The PDK used here is IHP SG13G2 with a modified .lib file: the timing, capacitance and power values were changed, while the .lef, .gds and wire RC files are unchanged. All results below are for the modified .lib, and differ from what the original PDK gives.

<file path="src/rtl/lc3_mem_arbiter.sv">
// Two-requester arbiter (instruction fetch / data access) in front of a single-port LC3 memory.
// One access is in flight at a time. A streak limit keeps data priority from starving fetch.
module lc3_mem_arbiter #(
    parameter int ADDR_W          = 16,
    parameter int DATA_W          = 16,
    parameter int MEM_LATENCY     = 1,
    parameter int DATA_STREAK_MAX = 3
) (
    input  logic              clock,
    input  logic              reset,
    input  logic              f_req,
    input  logic [ADDR_W-1:0] f_addr,
    output logic              f_gnt,
    output logic              f_rvalid,
    output logic [DATA_W-1:0] f_rdata,
    input  logic              d_req,
    input  logic              d_we,
    input  logic [ADDR_W-1:0] d_addr,
    input  logic [DATA_W-1:0] d_wdata,
    output logic              d_gnt,
    output logic              d_rvalid,
    output logic [DATA_W-1:0] d_rdata,
    output logic              m_en,
    output logic              m_we,
    output logic [ADDR_W-1:0] m_addr,
    output logic [DATA_W-1:0] m_wdata,
    input  logic [DATA_W-1:0] m_rdata,
    output logic              busy
);

    localparam int STREAK_W = $clog2(DATA_STREAK_MAX + 1);
    localparam int WAIT_W   = $clog2(MEM_LATENCY + 1);

    typedef enum logic [1:0] {
        S_IDLE,
        S_ISSUE,
        S_WAIT,
        S_RESP
    } state_t;

    state_t              r_state;
    state_t              w_next;
    logic                r_owner_d;
    logic                r_we;
    logic [ADDR_W-1:0]   r_addr;
    logic [DATA_W-1:0]   r_wdata;
    logic [WAIT_W-1:0]   r_wait_cnt;
    logic [STREAK_W-1:0] r_streak;
    logic [DATA_W-1:0]   r_f_rdata;
    logic [DATA_W-1:0]   r_d_rdata;

    logic w_streak_full;
    logic w_pick_d;
    logic w_grant;
    logic w_last_wait;

    // Data wins ties unless it has already taken DATA_STREAK_MAX grants while fetch waited.
    assign w_streak_full = (r_streak == STREAK_W'(DATA_STREAK_MAX));
    assign w_pick_d      = d_req && !(f_req && w_streak_full);
    assign w_grant       = (r_state == S_IDLE) && !reset && (f_req || d_req);
    assign w_last_wait   = (r_state == S_WAIT) && (r_wait_cnt == WAIT_W'(MEM_LATENCY - 1));

    assign f_gnt    = w_grant && !w_pick_d;
    assign d_gnt    = w_grant && w_pick_d;
    assign f_rvalid = (r_state == S_RESP) && !r_owner_d && !reset;
    assign d_rvalid = (r_state == S_RESP) && r_owner_d && !reset;
    assign f_rdata  = r_f_rdata;
    assign d_rdata  = r_d_rdata;
    assign m_en     = (r_state == S_ISSUE);
    assign m_we     = m_en && r_we;
    assign m_addr   = r_addr;
    assign m_wdata  = r_wdata;
    assign busy     = (r_state != S_IDLE);

    // NOTE: the default assignment first keeps w_next from inferring a latch on any path.
    always_comb begin
        w_next = r_state;
        case (r_state)
            S_IDLE:  if (f_req || d_req) w_next = S_ISSUE;
            S_ISSUE: w_next = S_WAIT;
            S_WAIT:  if (w_last_wait) w_next = S_RESP;
            S_RESP:  w_next = S_IDLE;
            default: w_next = S_IDLE;
        endcase
    end

    // NOTE: non-blocking assignments so every register samples pre-edge values.
    always_ff @(posedge clock) begin
        if (reset) begin
            r_state    <= S_IDLE;
            r_owner_d  <= 1'b0;
            r_we       <= 1'b0;
            r_addr     <= '0;
            r_wdata    <= '0;
            r_wait_cnt <= '0;
            r_streak   <= '0;
            r_f_rdata  <= '0;
            r_d_rdata  <= '0;
        end else begin
            r_state    <= w_next;
            r_wait_cnt <= (r_state == S_WAIT) ? r_wait_cnt + 1'b1 : '0;
            if (d_gnt) begin
                r_owner_d <= 1'b1;
                r_we      <= d_we;
                r_addr    <= d_addr;
                r_wdata   <= d_wdata;
                if (f_req && !w_streak_full) r_streak <= r_streak + 1'b1;
            end
            if (f_gnt) begin
                r_owner_d <= 1'b0;
                r_we      <= 1'b0;
                r_addr    <= f_addr;
                r_streak  <= '0;
            end
            // Read data lands in the owner's holding register the cycle before RESP.
            if (w_last_wait && !r_we) begin
                if (r_owner_d) r_d_rdata <= m_rdata;
                else           r_f_rdata <= m_rdata;
            end
        end
    end

endmodule
</file>
<file path="config.mk">
export PLATFORM = ihp-sg13g2
export DESIGN_NAME = lc3_mem_arbiter
export DESIGN_NICKNAME = d
export VERILOG_FILES = /design/src/rtl/lc3_mem_arbiter.sv
export SDC_FILE = /design/constraint.sdc
export NUM_CORES = 1
export LEC_CHECK = 0
export ABC_AREA = 1
export BUFFER_PORTS_ARGS = -buffer_cell sg13g2_buf_2
export CAP_MARGIN = 20
export CORE_ASPECT_RATIO = 1.75
export CORE_UTILIZATION = 50
export CTS_BUF_LIST = sg13g2_buf_4 sg13g2_buf_8 sg13g2_buf_16
export CTS_CLUSTER_SIZE = 6
export DETAILED_ROUTE_END_ITERATION = 8
export HOLD_SLACK_MARGIN = 0.08
export LIB_FILES = /design/modified/sg13g2_stdcell_typ_1p20V_25C.lib
export PLACE_DENSITY_LB_ADDON = 0.2
export SLEW_MARGIN = 40
export SYNTH_ARGS = -nofsm -noshare
export SYNTH_HDL_FRONTEND = slang
export SYNTH_SLANG_ARGS = --single-unit
</file>
<file path="constraint.sdc">
create_clock -name clock -period 1.61 [get_ports clock]
set_input_delay 0.0805 -clock clock [delete_from_list [all_inputs] [get_ports clock]]
set_output_delay 0.0805 -clock clock [all_outputs]
set_load 0.01 [all_outputs]
</file>
<file path="ihp-sg13g2_excerpts/config.mk">
# Excerpt of ihp-sg13g2/config.mk
# A value set with ?= is a default, which the design's own settings replace.
export DONT_USE_CELLS += \
sg13g2_lgcp_1 \
sg13g2_sighold \
sg13g2_slgcp_1 \
sg13g2_dfrbp_2
export MIN_ROUTING_LAYER    ?= Metal2
export MAX_ROUTING_LAYER    ?= Metal5
</file>
<file path="ihp-sg13g2_excerpts/tech.lef">
# Excerpt of ihp-sg13g2/lef/sg13g2_tech.lef
LAYER Metal2
  TYPE ROUTING ;
  DIRECTION VERTICAL ;
  PITCH 0.48 ;
  WIDTH 0.20 ;
END Metal2
LAYER Metal3
  TYPE ROUTING ;
  DIRECTION HORIZONTAL ;
  PITCH 0.42 ;
  WIDTH 0.20 ;
END Metal3
LAYER Metal4
  TYPE ROUTING ;
  DIRECTION VERTICAL ;
  PITCH 0.48 ;
  WIDTH 0.20 ;
END Metal4
LAYER Metal5
  TYPE ROUTING ;
  DIRECTION HORIZONTAL ;
  PITCH 0.42 ;
  WIDTH 0.20 ;
END Metal5
# Excerpt of ihp-sg13g2/lef/sg13g2_stdcell.lef
SITE CoreSite
  CLASS CORE ;
  SIZE 0.48 BY 3.78 ;
END CoreSite
</file>
<file path="ihp-sg13g2_excerpts/setRC.tcl">
# Excerpt of ihp-sg13g2/setRC.tcl
# Resistance in kohm and capacitance in pF, per um of wire. Final timing uses extracted values instead.
set_layer_rc -layer Metal2 -resistance 2.53519E-03 -capacitance 1.69121E-04
set_layer_rc -layer Metal3 -resistance 1.54329E-03 -capacitance 1.82832E-04
set_layer_rc -layer Metal4 -resistance 6.31424E-04 -capacitance 1.66454E-04
set_layer_rc -layer Metal5 -resistance 6.84051E-04 -capacitance 8.57431E-05
set_wire_rc -signal -resistance 2.07259E-03 -capacitance 1.73072E-04
set_wire_rc -clock -resistance 2.48603E-03 -capacitance 1.44812E-04
</file>
<file path="ihp-sg13g2_excerpts/modified/cells.lib">
/* modified .lib: these are not the original PDK's values */
/* An excerpt, not the whole library; the values are the modified ones that the flow read. It holds,
   for a selection of cell families, the type with the most instances after synthesis (run 1). It
   also covers part of the worst setup path after layout (run 1). Delay tables are given for some
   arcs of that path, cut to the rows and columns near its slews and loads. The other tables are
   samples, cut to their first index points. Everything else is left out. */
/* /design/modified/sg13g2_stdcell_typ_1p20V_25C.lib (modified) */
library (sg13g2_stdcell_typ_1p20V_25C) {
  delay_model : table_lookup;
  capacitive_load_unit (1,pf);
  leakage_power_unit : "1pW";
  time_unit : "1ns";
  voltage_unit : "1V";
  nom_voltage : 1.2;
  power_lut_template (POWER_7x7ds1) {
    variable_1 : input_transition_time;
    variable_2 : total_output_net_capacitance;
  }
  lu_table_template (TIMING_DELAY_7x7ds1) {
    variable_1 : input_net_transition;
    variable_2 : total_output_net_capacitance;
  }
  power_lut_template (passive_POWER_7x1ds1) {
    variable_1 : input_transition_time;
  }
  cell (sg13g2_a21oi_1) {
    area : 9.072;
    cell_leakage_power : 178.584;
    pin (Y) {
      direction : "output";
      function : "!((A1*A2)+B1)";
      timing () {
        related_pin : "A1";
        timing_sense : negative_unate;
        timing_type : combinational;
        cell_rise (TIMING_DELAY_7x7ds1) {
          index_1 ("0.0186, 0.0966");
          index_2 ("0.001, 0.0234");
          values ( \
            "0.059576, 0.226953", \
            "0.0922627, 0.268176" \
          );
        }
      }
      internal_power () {
        related_pin : "B1";
        rise_power (POWER_7x7ds1) {
          index_1 ("0.0186, 0.0966");
          index_2 ("0.001, 0.0234");
          values ( \
            "0.00374813, 0.00449596", \
            "0.00364878, 0.00408002" \
          );
        }
      }
    }
    pin (A1) {
      direction : "input";
      capacitance : 0.00295364;
    }
    pin (A2) {
      direction : "input";
      capacitance : 0.0029885;
    }
    pin (B1) {
      direction : "input";
      capacitance : 0.00282072;
    }
  }
  cell (sg13g2_and3_1) {
    area : 12.7008;
    cell_leakage_power : 416.52;
    pin (X) {
      direction : "output";
      function : "(A*B*C)";
      timing () {
        related_pin : "A";
        timing_sense : positive_unate;
        timing_type : combinational;
        cell_rise (TIMING_DELAY_7x7ds1) {
          index_1 ("0.0186, 0.0966, 0.174");
          index_2 ("0.001, 0.0234, 0.039");
          values ( \
            "0.138447, 0.254882, 0.322585", \
            "0.187418, 0.30464, 0.372786", \
            "0.223067, 0.342653, 0.410833" \
          );
        }
      }
    }
    pin (A) {
      direction : "input";
      capacitance : 0.00258643;
    }
    pin (B) {
      direction : "input";
      capacitance : 0.0025647;
    }
    pin (C) {
      direction : "input";
      capacitance : 0.00257293;
    }
  }
  cell (sg13g2_buf_1) {
    area : 7.2576;
    cell_leakage_power : 214.015;
    pin (X) {
      direction : "output";
      function : "A";
    }
    pin (A) {
      direction : "input";
      capacitance : 0.00282924;
    }
  }
  cell (sg13g2_buf_2) {
    area : 9.072;
    pin (X) {
      direction : "output";
      function : "A";
      timing () {
        related_pin : "A";
        timing_sense : positive_unate;
        timing_type : combinational;
        cell_rise (TIMING_DELAY_7x7ds1) {
          index_1 ("0.174, 0.3294, 0.6408");
          index_2 ("0.001, 0.0468");
          values ( \
            "0.155408, 0.251366", \
            "0.201685, 0.303226", \
            "0.265237, 0.379829" \
          );
        }
      }
    }
    pin (A) {
      direction : "input";
      capacitance : 0.00327407;
    }
  }
  cell (sg13g2_buf_8) {
    area : 23.5872;
    pin (X) {
      direction : "output";
      function : "A";
      timing () {
        related_pin : "A";
        timing_sense : positive_unate;
        timing_type : combinational;
        cell_rise (TIMING_DELAY_7x7ds1) {
          index_1 ("0.0186, 0.0966");
          index_2 ("0.001, 0.1872");
          values ( \
            "0.0737489, 0.169899", \
            "0.123656, 0.221357" \
          );
        }
      }
    }
    pin (A) {
      direction : "input";
      capacitance : 0.0107072;
    }
  }
  cell (sg13g2_dfrbpq_1) {
    area : 48.9888;
    cell_leakage_power : 1444.76;
    pin (Q) {
      direction : "output";
      function : "IQ";
    }
    pin (CLK) {
      direction : "input";
      capacitance : 0.00326822;
      internal_power () {
        rise_power (passive_POWER_7x1ds1) {
          index_1 ("0.0186, 0.0966, 0.174");
          values ( \
            "0.0110468, 0.0106605, 0.0106869" \
          );
        }
      }
    }
    pin (D) {
      direction : "input";
      capacitance : 0.00167515;
    }
    pin (RESET_B) {
      direction : "input";
      capacitance : 0.00600226;
    }
    ff (IQ,IQN) {
      clear : "RESET_B'";
      clocked_on : "CLK";
      next_state : "D";
    }
  }
  cell (sg13g2_dfrbpq_2) {
    area : 50.8032;
    pin (Q) {
      direction : "output";
      function : "IQ";
      timing () {
        related_pin : "CLK";
        timing_sense : non_unate;
        timing_type : rising_edge;
        cell_fall (TIMING_DELAY_7x7ds1) {
          index_1 ("0.0186, 0.0966");
          index_2 ("0.001, 0.0468");
          values ( \
            "0.208495, 0.286461", \
            "0.255466, 0.333343" \
          );
        }
      }
    }
    pin (CLK) {
      direction : "input";
      capacitance : 0.00327929;
    }
    pin (D) {
      direction : "input";
      capacitance : 0.00167947;
    }
    pin (RESET_B) {
      direction : "input";
      capacitance : 0.00605425;
    }
    ff (IQ,IQN) {
      clear : "RESET_B'";
      clocked_on : "CLK";
      next_state : "D";
    }
  }
  cell (sg13g2_inv_1) {
    area : 5.4432;
    cell_leakage_power : 156.248;
    pin (Y) {
      direction : "output";
      function : "!(A)";
      timing () {
        related_pin : "A";
        timing_sense : negative_unate;
        timing_type : combinational;
        cell_rise (TIMING_DELAY_7x7ds1) {
          index_1 ("0.0186, 0.0966");
          index_2 ("0.001, 0.0234");
          values ( \
            "0.0187139, 0.0772562", \
            "0.0362484, 0.115915" \
          );
        }
      }
    }
    pin (A) {
      direction : "input";
      capacitance : 0.0030395;
    }
  }
  cell (sg13g2_nand2_1) {
    area : 7.2576;
    cell_leakage_power : 180.365;
    pin (Y) {
      direction : "output";
      function : "!(A*B)";
    }
    pin (A) {
      direction : "input";
      capacitance : 0.00282821;
    }
    pin (B) {
      direction : "input";
      capacitance : 0.00291856;
    }
  }
  cell (sg13g2_nand2_2) {
    area : 10.8864;
    pin (Y) {
      direction : "output";
      function : "!(A*B)";
      timing () {
        related_pin : "A";
        timing_sense : negative_unate;
        timing_type : combinational;
        cell_fall (TIMING_DELAY_7x7ds1) {
          index_1 ("0.0186, 0.0966");
          index_2 ("0.001, 0.0468");
          values ( \
            "0.0380298, 0.176027", \
            "0.06667, 0.232742" \
          );
        }
      }
    }
    pin (A) {
      direction : "input";
      capacitance : 0.00547979;
    }
    pin (B) {
      direction : "input";
      capacitance : 0.00559887;
    }
  }
  cell (sg13g2_nand3_1) {
    area : 9.072;
    pin (Y) {
      direction : "output";
      function : "!(A*B*C)";
      timing () {
        related_pin : "B";
        timing_sense : negative_unate;
        timing_type : combinational;
        cell_fall (TIMING_DELAY_7x7ds1) {
          index_1 ("0.0966, 0.174, 0.3294");
          index_2 ("0.001, 0.0234");
          values ( \
            "0.108642, 0.305599", \
            "0.132119, 0.348817", \
            "0.163773, 0.422682" \
          );
        }
      }
    }
    pin (A) {
      direction : "input";
      capacitance : 0.00282217;
    }
    pin (B) {
      direction : "input";
      capacitance : 0.0029493;
    }
    pin (C) {
      direction : "input";
      capacitance : 0.00291959;
    }
  }
  cell (sg13g2_nor2_2) {
    area : 10.8864;
    pin (Y) {
      direction : "output";
      function : "!(A+B)";
      timing () {
        related_pin : "B";
        timing_sense : negative_unate;
        timing_type : combinational;
        cell_rise (TIMING_DELAY_7x7ds1) {
          index_1 ("0.174, 0.3294");
          index_2 ("0.001, 0.0234");
          values ( \
            "0.0863829, 0.224642", \
            "0.106741, 0.284946" \
          );
        }
      }
    }
    pin (A) {
      direction : "input";
      capacitance : 0.00580332;
    }
    pin (B) {
      direction : "input";
      capacitance : 0.00560432;
    }
  }
  cell (sg13g2_nor2b_1) {
    area : 9.072;
    cell_leakage_power : 175.848;
    pin (Y) {
      direction : "output";
      function : "!(A+!B_N)";
      timing () {
        related_pin : "B_N";
        timing_sense : positive_unate;
        timing_type : combinational;
        cell_fall (TIMING_DELAY_7x7ds1) {
          index_1 ("0.0186, 0.0966");
          index_2 ("0.001, 0.0234");
          values ( \
            "0.0819109, 0.156957", \
            "0.12833, 0.205018" \
          );
        }
      }
    }
    pin (A) {
      direction : "input";
      capacitance : 0.00292348;
    }
    pin (B_N) {
      direction : "input";
      capacitance : 0.00226593;
    }
  }
  cell (sg13g2_o21ai_1) {
    area : 9.072;
    cell_leakage_power : 341.928;
    pin (Y) {
      direction : "output";
      function : "!((A1+A2)*B1)";
      timing () {
        related_pin : "A1";
        timing_sense : negative_unate;
        timing_type : combinational;
        cell_rise (TIMING_DELAY_7x7ds1) {
          index_1 ("0.0186, 0.0966");
          index_2 ("0.001, 0.0234, 0.039");
          values ( \
            "0.0728572, 0.243753, 0.360773", \
            "0.10393, 0.279075, 0.396402" \
          );
        }
      }
      internal_power () {
        related_pin : "B1";
        rise_power (POWER_7x7ds1) {
          index_1 ("0.0186, 0.0966, 0.174");
          index_2 ("0.001, 0.0234, 0.039");
          values ( \
            "0.00163983, 0.00213711, 0.00212973", \
            "0.00149133, 0.00190857, 0.0019463", \
            "0.0016349, 0.0017685, 0.00190053" \
          );
        }
      }
    }
    pin (A1) {
      direction : "input";
      capacitance : 0.00384357;
    }
    pin (A2) {
      direction : "input";
      capacitance : 0.00380828;
    }
    pin (B1) {
      direction : "input";
      capacitance : 0.00365898;
    }
  }
  cell (sg13g2_tiehi) {
    area : 7.2576;
    cell_leakage_power : 137.036;
    pin (L_HI) {
      direction : "output";
      function : "1";
    }
  }
}
</file>
Results with the modified .lib:
Cells and area after synthesis (run 1), for the excerpt's cell types:

Cells by type
* dfrbpq_1: number 71, total area 3478.2 um^2
* a21oi_1: number 65, total area 589.7 um^2
* o21ai_1: number 51, total area 462.7 um^2
* inv_1: number 48, total area 261.3 um^2
* nand2_1: number 33, total area 239.5 um^2
* nor2b_1: number 13, total area 117.9 um^2
* buf_1: number 11, total area 79.8 um^2
* buf_8: number 7, total area 165.1 um^2
* nand3_1: number 4, total area 36.3 um^2
* buf_2: number 3, total area 27.2 um^2
* and3_1: number 1, total area 12.7 um^2
* nand2_2: number 1, total area 10.9 um^2
* nor2_2: number 1, total area 10.9 um^2
* tiehi: number 1, total area 7.3 um^2
* types not in the excerpt (9): number 36, total area 426.4 um^2
* total: number 346, total area 5925.8 um^2

Cell delays on the worst setup path of the routed design (run 1):

Loads are pin plus wire capacitance. Wire resistance can move a delay away from a plain table lookup.

* kind: reg2reg
* launch clock arrival: 0.4522 ns

Arcs
* dfrbpq_2: timing arc CLK -> Q, transitions rise -> fall, wire delay to the input 0.0000 ns, input slew 0.0432 ns, fanout 4, output load 0.0211 pF, cell delay 0.2574 ns
* nor2_2: timing arc A -> Y, transitions fall -> rise, wire delay to the input 0.0004 ns, input slew 0.0561 ns, fanout 2, output load 0.0141 pF, cell delay 0.1275 ns
* nand3_1: timing arc B -> Y, transitions rise -> fall, wire delay to the input 0.0002 ns, input slew 0.1098 ns, fanout 2, output load 0.0158 pF, cell delay 0.2450 ns
* nor2_2: timing arc B -> Y, transitions fall -> rise, wire delay to the input 0.0002 ns, input slew 0.2122 ns, fanout 2, output load 0.0192 pF, cell delay 0.2112 ns
* buf_2: timing arc A -> X, transitions rise -> rise, wire delay to the input 0.0002 ns, input slew 0.1783 ns, fanout 1, output load 0.0125 pF, cell delay 0.1808 ns
* buf_8: timing arc A -> X, transitions rise -> rise, wire delay to the input 0.0001 ns, input slew 0.0557 ns, fanout 8, output load 0.1111 pF, cell delay 0.1528 ns
* nand2_2: timing arc A -> Y, transitions rise -> fall, wire delay to the input 0.0010 ns, input slew 0.0894 ns, fanout 1, output load 0.0114 pF, cell delay 0.1013 ns
* nor2b_1: timing arc B_N -> Y, transitions fall -> fall, wire delay to the input 0.0002 ns, input slew 0.0762 ns, fanout 1, output load 0.0153 pF, cell delay 0.1647 ns
* nor2b_1: timing arc A -> Y, transitions fall -> rise, wire delay to the input 0.0003 ns, input slew 0.0984 ns, fanout 1, output load 0.0066 pF, cell delay 0.1324 ns

* data arrival time: 2.0278 ns
* required time: 1.8908 ns
* path slack: -0.1370 ns

Results with the modified .lib:
==> results of run 1 <==
-- through the flow --
stage | utilization | setup TNS (ns) | hold WS [ns] | worst slack (ns)
2_1_floorplan | - | 0 | 0.200 | 0.204
3_3_place_gp | 0.683 | 0 | 0.287 | 0.0839
3_5_place_dp | 0.683 | -0.0185 | 0.292 | -0.0107
4_1_cts | 0.863 | 0 | 0.114 | 0.00345
5_1_grt | 0.891 | -5.55 | 0.205 | -0.234
6_report | 0.891 | -2.12 | 0.195 | -0.137
-- power by group --
group | internal [mW] | switching [mW]
Combinational | 0.401 | 0.312
Sequential | 2.51 | 0.0491
Clock | 1.97 | 0.747
Total | 4.89 | 1.11
-- cell type report --
class                      count  area, µm²
clock inverter                 9       49.0
sequential                    71       3480
multi-input combinational    203       1980
clock buffer                  17        749
fill                         301       1240
tie                           71        515
inverter                      49        274
timing repair buffer         262       3120
-- registers in the layout, indices dropped and copies added (netlist names) --
| name | flops |
|---|---|
| r_owner_d | 1 |
| m_wdata | 16 |
| r_state | 2 |
| m_addr | 16 |
| f_rdata | 16 |
| r_wait_cnt | 1 |
| d_rdata | 16 |
| r_we | 1 |
| r_streak | 2 |
-- what timing repair did --
item / in CTS / in global routing
endpoints found under the hold margin: 69 / 0
setup buffers: 4 / 5
hold buffers: 70 / 0
endpoints found under the setup margin: 6 / 34
resized for setup: 13 / 40
pin swaps: 2 / 9
-- worst paths after layout --
kind                                     to        start  cells after the start
worst max register to register    m_addr[6]   r_state[0]                      8
worst min register to register  r_streak[1]  r_streak[1]                      2
worst min-delay path             m_wdata[2]        reset                      5
worst max-delay path              m_addr[6]   r_state[0]                      8
-- tightest hold or removal path, delay by kind of cell --
family                 cells  cell delay [ns]
buffers and inverters      3             0.39
AOI/OAI and AO/OA          2             0.13
-- cell families after synthesis --
family	share of synthesized area
compound gates	0.212
buf+inv	0.0943
flops	0.587
other cells	0.00122
simple gates	0.106
-- cells in the mapped netlist --
cell	n
a21oi_1	65
a21oi_2	14
and2_1	1
and3_1	1
buf_1	11
buf_2	3
buf_4	1
buf_8	7
dfrbpq_1	71
inv_1	48
inv_4	1
nand2_1	33
nand2_2	1
nand2b_1	7
nand3_1	4
nor2_1	6
nor2_2	1
nor2b_1	13
nor3_1	3
nor4_1	1
nor4_2	2
o21ai_1	51
tiehi	1
-- metal layers --
metal,track usage,up-vias,wire length (µm)
Metal4,0.0148,2,2260
Metal2,0.363,1881,11200
Metal1,-,1788,-
Metal5,0,-,8
Metal3,0.140,294,7100
==> impl_metrics.sql, run 1 <==
INSERT INTO impl_metrics (metric_group, metric, value, unit) VALUES
('grt', 'grt_remaining_overflow', '0', ''),
('run_status', 'violations', 'fanout limit, setup timing', ''),
('synthesis', 'syn_avg_cell_area', '17.1', 'µm²'),
('floorplanning', 'die_width', '117', 'µm'),
('floorplanning', 'dieArea', '0.0210', 'mm²'),
('placed_design', 'detailedPlacementHpwl', '11.0', 'mm'),
('final_layout', 'finalNonFillerCells', '682', ''),
('timing', 'rsz_0062_raised_after_global_routing', 'yes', ''),
('power', 'ir_worst_vdd', '8.24', 'mV'),
('route', 'drc_errors', '0', ''),
('power', 'totalPowerFinal', '6.00', 'mW'),
('timing', 'maxClockFrequency', '572', 'MHz'),
('synthesis', 'syn-instance-count', '346', ''),
('power', 'power.leakage', '436', 'nW'),
('worst_setup_path', 'crit_path_max_incr_delay', '0.26', 'ns'),
('synthesis', 'synth.area.top_cells', 'dfrbpq_1 (59%), a21oi_1 (10%), o21ai_1 (7.8%)', ''),
('floorplanning', 'floorplan.initialDensity', '0.519', ''),
('synthesis', 'postSynthRegisterBits', '71', ''),
('final_layout', 'synthToLayoutAreaGrowth', '71.6', '%'),
('floorplanning', 'tap-cell-count', '0', ''),
('worst_setup_path', 'critical-path-slowest-cell', 'dfrbpq_2', ''),
('grt', 'global_route_wire_length_before_repair', '26.8', 'mm'),
('final_layout', 'layout.cells.most_common', 'buf_2', ''),
('cts', 'clk_transition_reported_paths', '0.05', 'ns'),
('synthesis', 'post_synth_instance_area', '0.00593', 'mm²'),
('timing', 'fanout_violations', '1', ''),
('timing', 'setup_viol', '32', ''),
('synthesis', 'yosysSeqAreaShare', '0.587', ''),
('worst_setup_path', 'crit_required', '1.89', 'ns'),
('synthesis', 'synth_cell_type_count', '23', ''),
('cts', 'clk_root_buffer_cell', 'buf_8', ''),
('timing', 'final-hold-violation-count', '0', ''),
('worst_setup_path', 'worst_ep_arrival_time', '2.03', 'ns'),
('placed_design', 'gpl.final_weighted_congestion', '0.555', ''),
('timing', 'period_needed', '1.75', 'ns'),
('worst_setup_path', 'setup.worst_path.start_class', 'flip-flop', ''),
('route', 'wl_per_cell', '30.1', 'µm'),
('cts', 'insertion_delay', '0.46', 'ns'),
('worst_setup_path', 'cp.buffers_inverters', '2', ''),
('timing', 'report.final.slew_viol_count', '0', ''),
('run_status', 'status', 'finished with violations', ''),
('route', 'avgViaCountPerCell', '5.81', ''),
('grt', 'grt_start_max_net_pins', '17', ''),
('timing', 'skew', '0.00772', 'ns'),
('cts', 'clkSinkCount', '71', ''),
('floorplanning', 'num_io_pins', '140', ''),
('route', 'drt-total-wl', '20.5', 'mm'),
('synthesis', 'synth_largest_area_cell', 'dfrbpq_1', ''),
('final_layout', 'finish.instance_area', '0.0102', 'mm²'),
('cts', 'cts_buffer_depth', '2', ''),
('worst_setup_path', 'setup_crit_end_kind', 'flip-flop', ''),
('worst_setup_path', 'path_max_fanout', '8', ''),
('cts', 'h_tree_depth', '4', ''),
('placed_design', 'placed_cells_incl_taps', '578', ''),
('synthesis', 'synth.yosys.warnings', '1', ''),
('floorplanning', 'rows', '37', ''),
('final_layout', 'drive_gt1_frac', '0.328', ''),
('floorplanning', 'fp.coreArea', '0.0114', 'mm²'),
('worst_setup_path', 'critical-path-top-delay-family', 'simple AND/OR/NAND/NOR gates', ''),
('placed_design', 'numPortBuffers', '139', ''),
('route', 'dr_total_vias', '3965', ''),
('timing', 'fin_crit_sh', '1.09', ''),
('final_layout', 'number_of_nets_in_the_layout', '744', ''),
('synthesis', 'synth_top_area_share', '0.587', ''),
('route', 'dr.pass1.iters', '5', ''),
('route', 'initialDrtViolationCount', '415', ''),
('timing', 'final.setup.worst_slack', '-0.137', 'ns'),
('worst_hold_path', 'min-delay-path-class', 'in2reg', ''),
('grt', 'vias_in_the_first_global_route', '3584', ''),
('placed_design', 'detailed_place.area', '0.00780', 'mm²'),
('timing', 'worst-slew-pin-transition', '0.283', 'ns');
Power figures use the tool's default switching activity.
==> run 2, diff against run 1 <==
Settings changed: PLACE_DENSITY set to 0.82, PLACE_DENSITY_LB_ADDON 0.2 to not set.
Results with the modified .lib:
==> impl_metrics.sql, run 2 (synthesized netlist as in run 1, its figures left out) <==
INSERT INTO impl_metrics (metric_group, metric, value, unit) VALUES
('timing', 'timing.slew.headroom', '0.870', ''),
('floorplanning', 'fp.coreArea', '0.0114', 'mm²'),
('grt', 'global_route_wire_length_before_repair', '27.5', 'mm'),
('worst_setup_path', 'crit_required', '1.86', 'ns'),
('power', 'net-switching-power', '1.10', 'mW'),
('run_status', 'violations', 'fanout limit, setup timing', ''),
('final_layout', 'post-route-util', '0.895', ''),
('worst_hold_path', 'min_delay_path_depth', '5', ''),
('final_layout', 'antenna_cells_inserted', '0', ''),
('final_layout', 'layout.cells.most_common', 'buf_2', ''),
('route', 'dr.pass1.iters', '5', ''),
('timing', 'final-hold-violation-count', '0', ''),
('route', 'avgViaCountPerCell', '5.72', ''),
('placed_design', 'numPortBuffers', '139', ''),
('worst_setup_path', 'cp.buffers_inverters', '3', ''),
('cts', 'cts_tree', 'done', ''),
('final_layout', 'finish.instance_area', '0.0102', 'mm²'),
('final_layout', 'drive_gt1_frac', '0.335', ''),
('power', 'seq_power_share', '0.428', ''),
('power', 'sw_frac_of_total', '0.184', ''),
('cts', 'h_tree_depth', '4', ''),
('timing', 'rsz_0062_raised_after_global_routing', 'yes', ''),
('grt', 'groute.layer.metal3.usage', '0.152', ''),
('cts', 'insertion_delay', '0.45', 'ns'),
('timing', 'final.setup.worst_slack', '-0.0721', 'ns'),
('route', 'ant_nets', '0', ''),
('timing', 'fanout_violations', '1', ''),
('route', 'wl_per_cell', '29.9', 'µm'),
('worst_setup_path', 'crit_path_max_incr_delay', '0.25', 'ns'),
('route', 'route.metal3.wl', '7.41', 'mm'),
('power', 'power.leakage', '438', 'nW'),
('worst_setup_path', 'setup.worst_path.start_class', 'flip-flop', ''),
('power', 'pwr_density_cell', '587', 'mW/mm²'),
('timing', 'report.final.slew_viol_count', '0', ''),
('worst_setup_path', 'rr_worst_depth', '8', ''),
('route', 'dr_total_vias', '3928', ''),
('worst_setup_path', 'timing_worst_setup_path_type', 'reg2reg', ''),
('worst_hold_path', 'worstHoldEndpoint', 'm_wdata[8]', ''),
('timing', 'fin_crit_sh', '1.04', ''),
('grt', 'grt_start_max_net_pins', '17', ''),
('grt', 'vias_in_the_first_global_route', '3595', ''),
('final_layout', 'multi_input_combinational_cell_area', '0.00199', 'mm²'),
('worst_setup_path', 'worst_ep_arrival_time', '1.94', 'ns'),
('floorplanning', 'rows', '37', ''),
('worst_setup_path', 'setup_crit_end_kind', 'flip-flop', ''),
('grt', 'antenna_violations_before_repair', '0', ''),
('final_layout', 'leading_cell_types_in_the_layout_fill_and_taps_excluded', 'buf_2 (147), tiehi (71), dfrbpq_1 (69), dlygate4sd3_1 (68), inv_1 (55)', ''),
('floorplanning', 'dieArea', '0.0210', 'mm²'),
('cts', 'clk_transition_reported_paths', '0.04', 'ns'),
('final_layout', 'number_of_nets_in_the_layout', '749', ''),
('worst_hold_path', 'min-delay-path-class', 'in2reg', ''),
('timing', 'maxClockFrequency', '594', 'MHz'),
('cts', 'clock_buffers_created_by_tritoncts', '17', ''),
('timing', 'skew', '0.0102', 'ns'),
('power', 'clock_power_share', '0.452', ''),
('final_layout', 'regArea', '0.00348', 'mm²'),
('worst_setup_path', 'critical-path-slowest-cell', 'dfrbpq_2', ''),
('final_layout', 'fillerInstances', '285', ''),
('timing', 'setup_viol', '5', ''),
('route', 'metal4_length', '2.28', 'mm'),
('final_layout', 'synthToLayoutAreaGrowth', '72.3', '%'),
('floorplanning', 'die_width', '117', 'µm'),
('route', 'drc_errors', '0', ''),
('worst_setup_path', 'reg2reg_to', 'm_wdata[7]', ''),
('power', 'cellInternalPower', '4.89', 'mW'),
('worst_hold_path', 'min_from', 'reset', ''),
('placed_design', 'detailedPlacementHpwl', '11.3', 'mm'),
('grt', 'grtUsagemetal4', '0.0240', ''),
('timing', 'period_needed', '1.68', 'ns'),
('worst_setup_path', 'path_max_fanout', '7', ''),
('route', 'routed_length_on_metal2', '10.8', 'mm'),
('run_status', 'status', 'finished with violations', ''),
('floorplanning', 'vertical_extent_of_the_die', '179', 'µm'),
('worst_setup_path', 'crit-reg2reg-launch', 'r_state[0]', ''),
('power', 'ir_worst_vdd', '11.4', 'mV'),
('flow_run', 'cap_viol_max_count', '0', ''),
('floorplanning', 'tap-cell-count', '0', ''),
('cts', 'clk_root_buffer_cell', 'buf_8', ''),
('placed_design', 'gpl.final_weighted_congestion', '0.546', ''),
('grt', 'grt_usage', '0.125', ''),
('floorplanning', 'num_io_pins', '140', ''),
('timing', 'worst-slew-pin-transition', '0.326', 'ns'),
('route', 'initialDrtViolationCount', '342', ''),
('power', 'comb_power_share', '0.120', ''),
('worst_setup_path', 'critical-path-top-delay-family', 'simple AND/OR/NAND/NOR gates', ''),
('worst_setup_path', 'timing.reg2reg.setup_slack', '-0.07', 'ns'),
('cts', 'clkSinkCount', '71', ''),
('route', 'drt-total-wl', '20.6', 'mm'),
('worst_setup_path', 'cp_common_cell', 'nor2_2', ''),
('floorplanning', 'floorplan.initialDensity', '0.519', ''),
('grt', 'grt_remaining_overflow', '0', ''),
('grt', 'busiest_grt_layer', 'Metal2', ''),
('worst_setup_path', 'cp_cell_instances', 'nor2_2, nand3_1, nor2_2, buf_8, buf_16, buf_1, o21ai_1, a21oi_1', ''),
('cts', 'cts_buffer_depth', '2', ''),
('placed_design', 'detailed_place.area', '0.00784', 'mm²'),
('grt', 'groute.layer.metal2.usage', '0.358', '');
-- run 2: changes by cell type in the layout (fill, tap and decap cells not counted), sizes merged --
cell	previous run	this run
buf	209	216
dlygate4sd3	70	68
-- run 2: routing by layer --
metal,share of wire,up-vias
Metal4,0.11,6
Metal3,0.36,267
Metal1,-,1797
Metal5,0.0026,-
Metal2,0.53,1858
-- run 2: worst min-delay path: stages --
cell     delay, ns
buf_2         0.09
inv_1         0.06
buf_2         0.17
o21ai_1       0.08
a21oi_1       0.05
-- run 2: timing repair --
item                                    4_1_cts  5_1_grt
hold endpoints to repair                     67        0
resized for setup                            17       52
cloned                                        0        0
hold buffers                                 68        0
setup buffers                                 5        9
endpoints found under the setup margin        7       65
pin swaps                                     3        6
-- run 2: final cells by class --
type / instances / area share
Tie cell: 71 / 0.0505
Clock inverter: 9 / 0.00480
Clock buffer: 17 / 0.0734
Timing Repair Buffer: 267 / 0.308
Multi-Input combinational cell: 203 / 0.195
Inverter: 49 / 0.0274
Sequential cell: 71 / 0.341
-- run 2: stage by stage --
step	cells	setup slack [ns]	setup TNS, ns	hold slack [ns]	total power, mW
floorplan	416	0.204	0	0.200	2.83
global placement	579	0.133	0	0.287	3.03
detailed placement	581	-0.0503	-0.146	0.292	3.05
CTS	680	-0.0591	-0.110	0.0846	5.87
global route	687	-0.166	-1.64	0.166	6.13
finish	687	-0.0721	-0.157	0.137	5.99
-- run 2: worst max path at each step --
| stage | end | cells past startpoint | start | slack [ns] |
|---|---|---|---|---|
| 2_1_floorplan | f_rdata[11] | 6 | r_state[0] | 0.20 |
| 3_3_place_gp | d_rdata[11] | 8 | r_state[0] | 0.13 |
| 3_5_place_dp | d_rdata[15] | 9 | r_state[0] | -0.05 |
| 4_1_cts | m_wdata[2] | 9 | r_state[1] | -0.06 |
| 5_1_grt | m_wdata[7] | 8 | r_state[0] | -0.17 |
| 6_report | m_wdata[7] | 8 | r_state[0] | -0.07 |
-- run 2: power by group through the flow --
| stage | combinational (mW) | clock [mW] | sequential [mW] |
|---|---|---|---|
| CTS | 0.609 | 2.71 | 2.56 |
| global route | 0.760 | 2.80 | 2.57 |
| finish | 0.720 | 2.71 | 2.56 |
| floorplan | 0.233 | 0 | 2.60 |
| global placement | 0.445 | 0 | 2.58 |
| detailed placement | 0.458 | 0 | 2.59 |
==> run 3, diff against run 2 <==
Settings changed: CORE_ASPECT_RATIO 1.75 to 0.5.
Results with the modified .lib:
==> impl_metrics.sql, run 3 (synthesized netlist as in run 1, its figures left out) <==
INSERT INTO impl_metrics (metric_group, metric, value, unit) VALUES
('timing', 'report.final.slew_viol_count', '0', ''),
('power', 'ir_worst_vdd', '7.20', 'mV'),
('placed_design', 'detailed_place.area', '0.00773', 'mm²'),
('final_layout', 'fillerInstances', '269', ''),
('timing', 'final.setup.tns', '-0.615', 'ns'),
('timing', 'final-hold-violation-count', '0', ''),
('final_layout', 'post-route-util', '0.910', ''),
('worst_hold_path', 'min_from', 'reset', ''),
('route', 'avgViaCountPerCell', '5.90', ''),
('timing', 'timing.slew.headroom', '0.874', ''),
('route', 'drc_errors', '0', ''),
('placed_design', 'numPortBuffers', '139', ''),
('final_layout', 'finish.instance_area', '0.0100', 'mm²'),
('power', 'net-switching-power', '1.13', 'mW'),
('placed_design', 'place_worst_setup_slack', '0.0271', 'ns'),
('placed_design', 'detailedPlacementHpwl', '10.4', 'mm'),
('floorplanning', 'die_width', '189', 'µm'),
('floorplanning', 'fp.coreArea', '0.0110', 'mm²'),
('worst_setup_path', 'crit_required', '1.86', 'ns'),
('floorplanning', 'floorplan.initialDensity', '0.537', ''),
('grt', 'grt_start_max_net_pins', '17', ''),
('run_status', 'status', 'finished with violations', ''),
('timing', 'final.setup.worst_slack', '-0.192', 'ns'),
('grt', 'antenna_violations_before_repair', '0', ''),
('cts', 'insertion_delay', '0.46', 'ns'),
('worst_hold_path', 'min-delay-path-class', 'in2reg', ''),
('route', 'wl_per_cell', '30.6', 'µm'),
('floorplanning', 'tap-cell-count', '0', ''),
('power', 'sw_frac_of_total', '0.188', ''),
('timing', 'rsz_0062_raised_after_global_routing', 'yes', ''),
('worst_setup_path', 'path_max_fanout', '8', ''),
('floorplanning', 'vertical_extent_of_the_die', '112', 'µm'),
('power', 'cellInternalPower', '4.87', 'mW'),
('timing', 'skew', '0.00977', 'ns'),
('final_layout', 'antenna_cells_inserted', '0', ''),
('route', 'drt-total-wl', '20.8', 'mm'),
('final_layout', 'finalNonFillerCells', '680', ''),
('placed_design', 'placed_cells_incl_taps', '570', ''),
('worst_setup_path', 'worst_ep_arrival_time', '2.05', 'ns'),
('worst_setup_path', 'reg2reg_to', 'm_wdata[9]', ''),
('power', 'clock_power_share', '0.457', ''),
('final_layout', 'number_of_nets_in_the_layout', '742', ''),
('timing', 'maxClockFrequency', '555', 'MHz'),
('grt', 'global_route_wire_length_before_repair', '26.8', 'mm'),
('power', 'seq_power_share', '0.427', ''),
('route', 'ant_nets', '0', ''),
('timing', 'setup_viol', '13', ''),
('timing', 'worst_hold_margin', '0.191', 'ns'),
('cts', 'clk_root_buffer_cell', 'buf_8', ''),
('placed_design', 'gpl.final_weighted_congestion', '0.524', ''),
('floorplanning', 'rows', '19', ''),
('floorplanning', 'num_io_pins', '140', ''),
('power', 'comb_power_share', '0.116', ''),
('cts', 'h_tree_depth', '4', ''),
('grt', 'grt_remaining_overflow', '0', ''),
('flow_run', 'cap_viol_max_count', '0', ''),
('grt', 'grt_usage', '0.115', ''),
('cts', 'clk_transition_reported_paths', '0.05', 'ns'),
('worst_hold_path', 'min_delay_path_depth', '3', ''),
('worst_setup_path', 'timing_worst_setup_path_type', 'reg2reg', ''),
('grt', 'vias_in_the_first_global_route', '3653', ''),
('timing', 'period_needed', '1.80', 'ns'),
('cts', 'cts_buffer_depth', '2', ''),
('final_layout', 'multi_input_combinational_cell_area', '0.00191', 'mm²'),
('route', 'dr_total_vias', '4009', ''),
('timing', 'fin_crit_sh', '1.12', ''),
('cts', 'clkSinkCount', '71', ''),
('power', 'power.leakage', '399', 'nW'),
('worst_hold_path', 'worstHoldEndpoint', 'm_addr[13]', ''),
('cts', 'cts_tree', 'done', ''),
('worst_setup_path', 'cp_cell_instances', 'nor2_2, nand3_1, nor2_2, buf_2, buf_2, buf_8, o21ai_1, a21oi_1', ''),
('worst_setup_path', 'crit-reg2reg-launch', 'r_state[1]', ''),
('route', 'dr.pass1.iters', '4', ''),
('route', 'initialDrtViolationCount', '405', ''),
('worst_setup_path', 'setup.worst_path.start_class', 'flip-flop', ''),
('worst_setup_path', 'critical-path-slowest-cell', 'dfrbpq_2', ''),
('floorplanning', 'dieArea', '0.0212', 'mm²'),
('final_layout', 'drive_gt1_frac', '0.315', ''),
('final_layout', 'leading_cell_types_in_the_layout_fill_and_taps_excluded', 'buf_2 (149), tiehi (71), dlygate4sd3_1 (70), dfrbpq_1 (69), a21oi_1 (63)', ''),
('worst_setup_path', 'setup_crit_end_kind', 'flip-flop', ''),
('timing', 'fanout_violations', '1', ''),
('timing', 'worst-slew-pin-transition', '0.317', 'ns'),
('final_layout', 'synthToLayoutAreaGrowth', '69.4', '%'),
('worst_setup_path', 'crit_path_max_incr_delay', '0.26', 'ns'),
('final_layout', 'regArea', '0.00348', 'mm²'),
('worst_setup_path', 'timing.reg2reg.setup_slack', '-0.19', 'ns'),
('cts', 'clock_buffers_created_by_tritoncts', '17', ''),
('power', 'pwr_density_cell', '598', 'mW/mm²'),
('worst_setup_path', 'rr_worst_depth', '8', ''),
('power', 'totalPowerFinal', '6.00', 'mW'),
('run_status', 'violations', 'fanout limit, setup timing', ''),
('final_layout', 'layout.cells.most_common', 'buf_2', '');
==> run 3: cell types whose count changed in the layout (fill, tap and decap cells not counted), moves of 2 or more <==
cell,change
a21oi_1,+12
a21oi_2,-12
buf_1,-9
buf_2,+2
buf_8,-2
dlygate4sd3_1,+2
nand2_1,+3
nand2_2,-3
==> run 3: how the worst max path moves through the flow <==
stage                        to        from  slack [ns]  cells after the start
finish               m_wdata[9]  r_state[1]       -0.19                      8
detailed placement   m_wdata[9]  r_state[0]        0.03                      7
global route         m_wdata[9]  r_state[1]       -0.29                      8
floorplan           f_rdata[11]  r_state[0]        0.20                      6
global placement      m_addr[8]  r_state[0]        0.09                      7
CTS                  m_addr[13]  r_state[1]        0.02                      9
==> run 3: timing repair <==
item / in CTS / in global routing
pin swaps: 2 / 8
endpoints found under the setup margin: 4 / 54
hold endpoints to repair: 69 / 0
resized for setup: 13 / 39
hold buffers: 70 / 0
setup buffers: 5 / 11
==> run 3: power groups by stage <==
| stage | clock, mW | combinational, mW | sequential (mW) |
|---|---|---|---|
| finish | 2.74 | 0.696 | 2.56 |
| global route | 2.82 | 0.735 | 2.57 |
| CTS | 2.71 | 0.595 | 2.55 |
| detailed placement | 0 | 0.446 | 2.59 |
| global placement | 0 | 0.437 | 2.58 |
| floorplan | 0 | 0.233 | 2.60 |
==> run 3: final cells by class <==
class | instances | share of cell area
Sequential cell | 71 | 0.347
Clock buffer | 17 | 0.0747
Multi-Input combinational cell | 203 | 0.190
Clock inverter | 9 | 0.00488
Tie cell | 71 | 0.0513
Timing Repair Buffer | 260 | 0.305
Inverter | 49 | 0.0273
==> run 3: critical path, delay by kind of cell (launching register included) <==
family                 cells  cell delay [ns]
buffers and inverters      3             0.52
and+or+nand+nor            3             0.47
AOI/OAI and AO/OA          2             0.34
DFF                        1             0.26
==> run 3: metal layers <==
| layer | global-route usage | vias up | wire, µm |
|---|---|---|---|
| Metal5 | 0 | - | 132 |
| Metal4 | 0.00701 | 16 | 2540 |
| Metal3 | 0.149 | 335 | 7670 |
| Metal2 | 0.328 | 1873 | 10500 |
| Metal1 | - | 1785 | - |
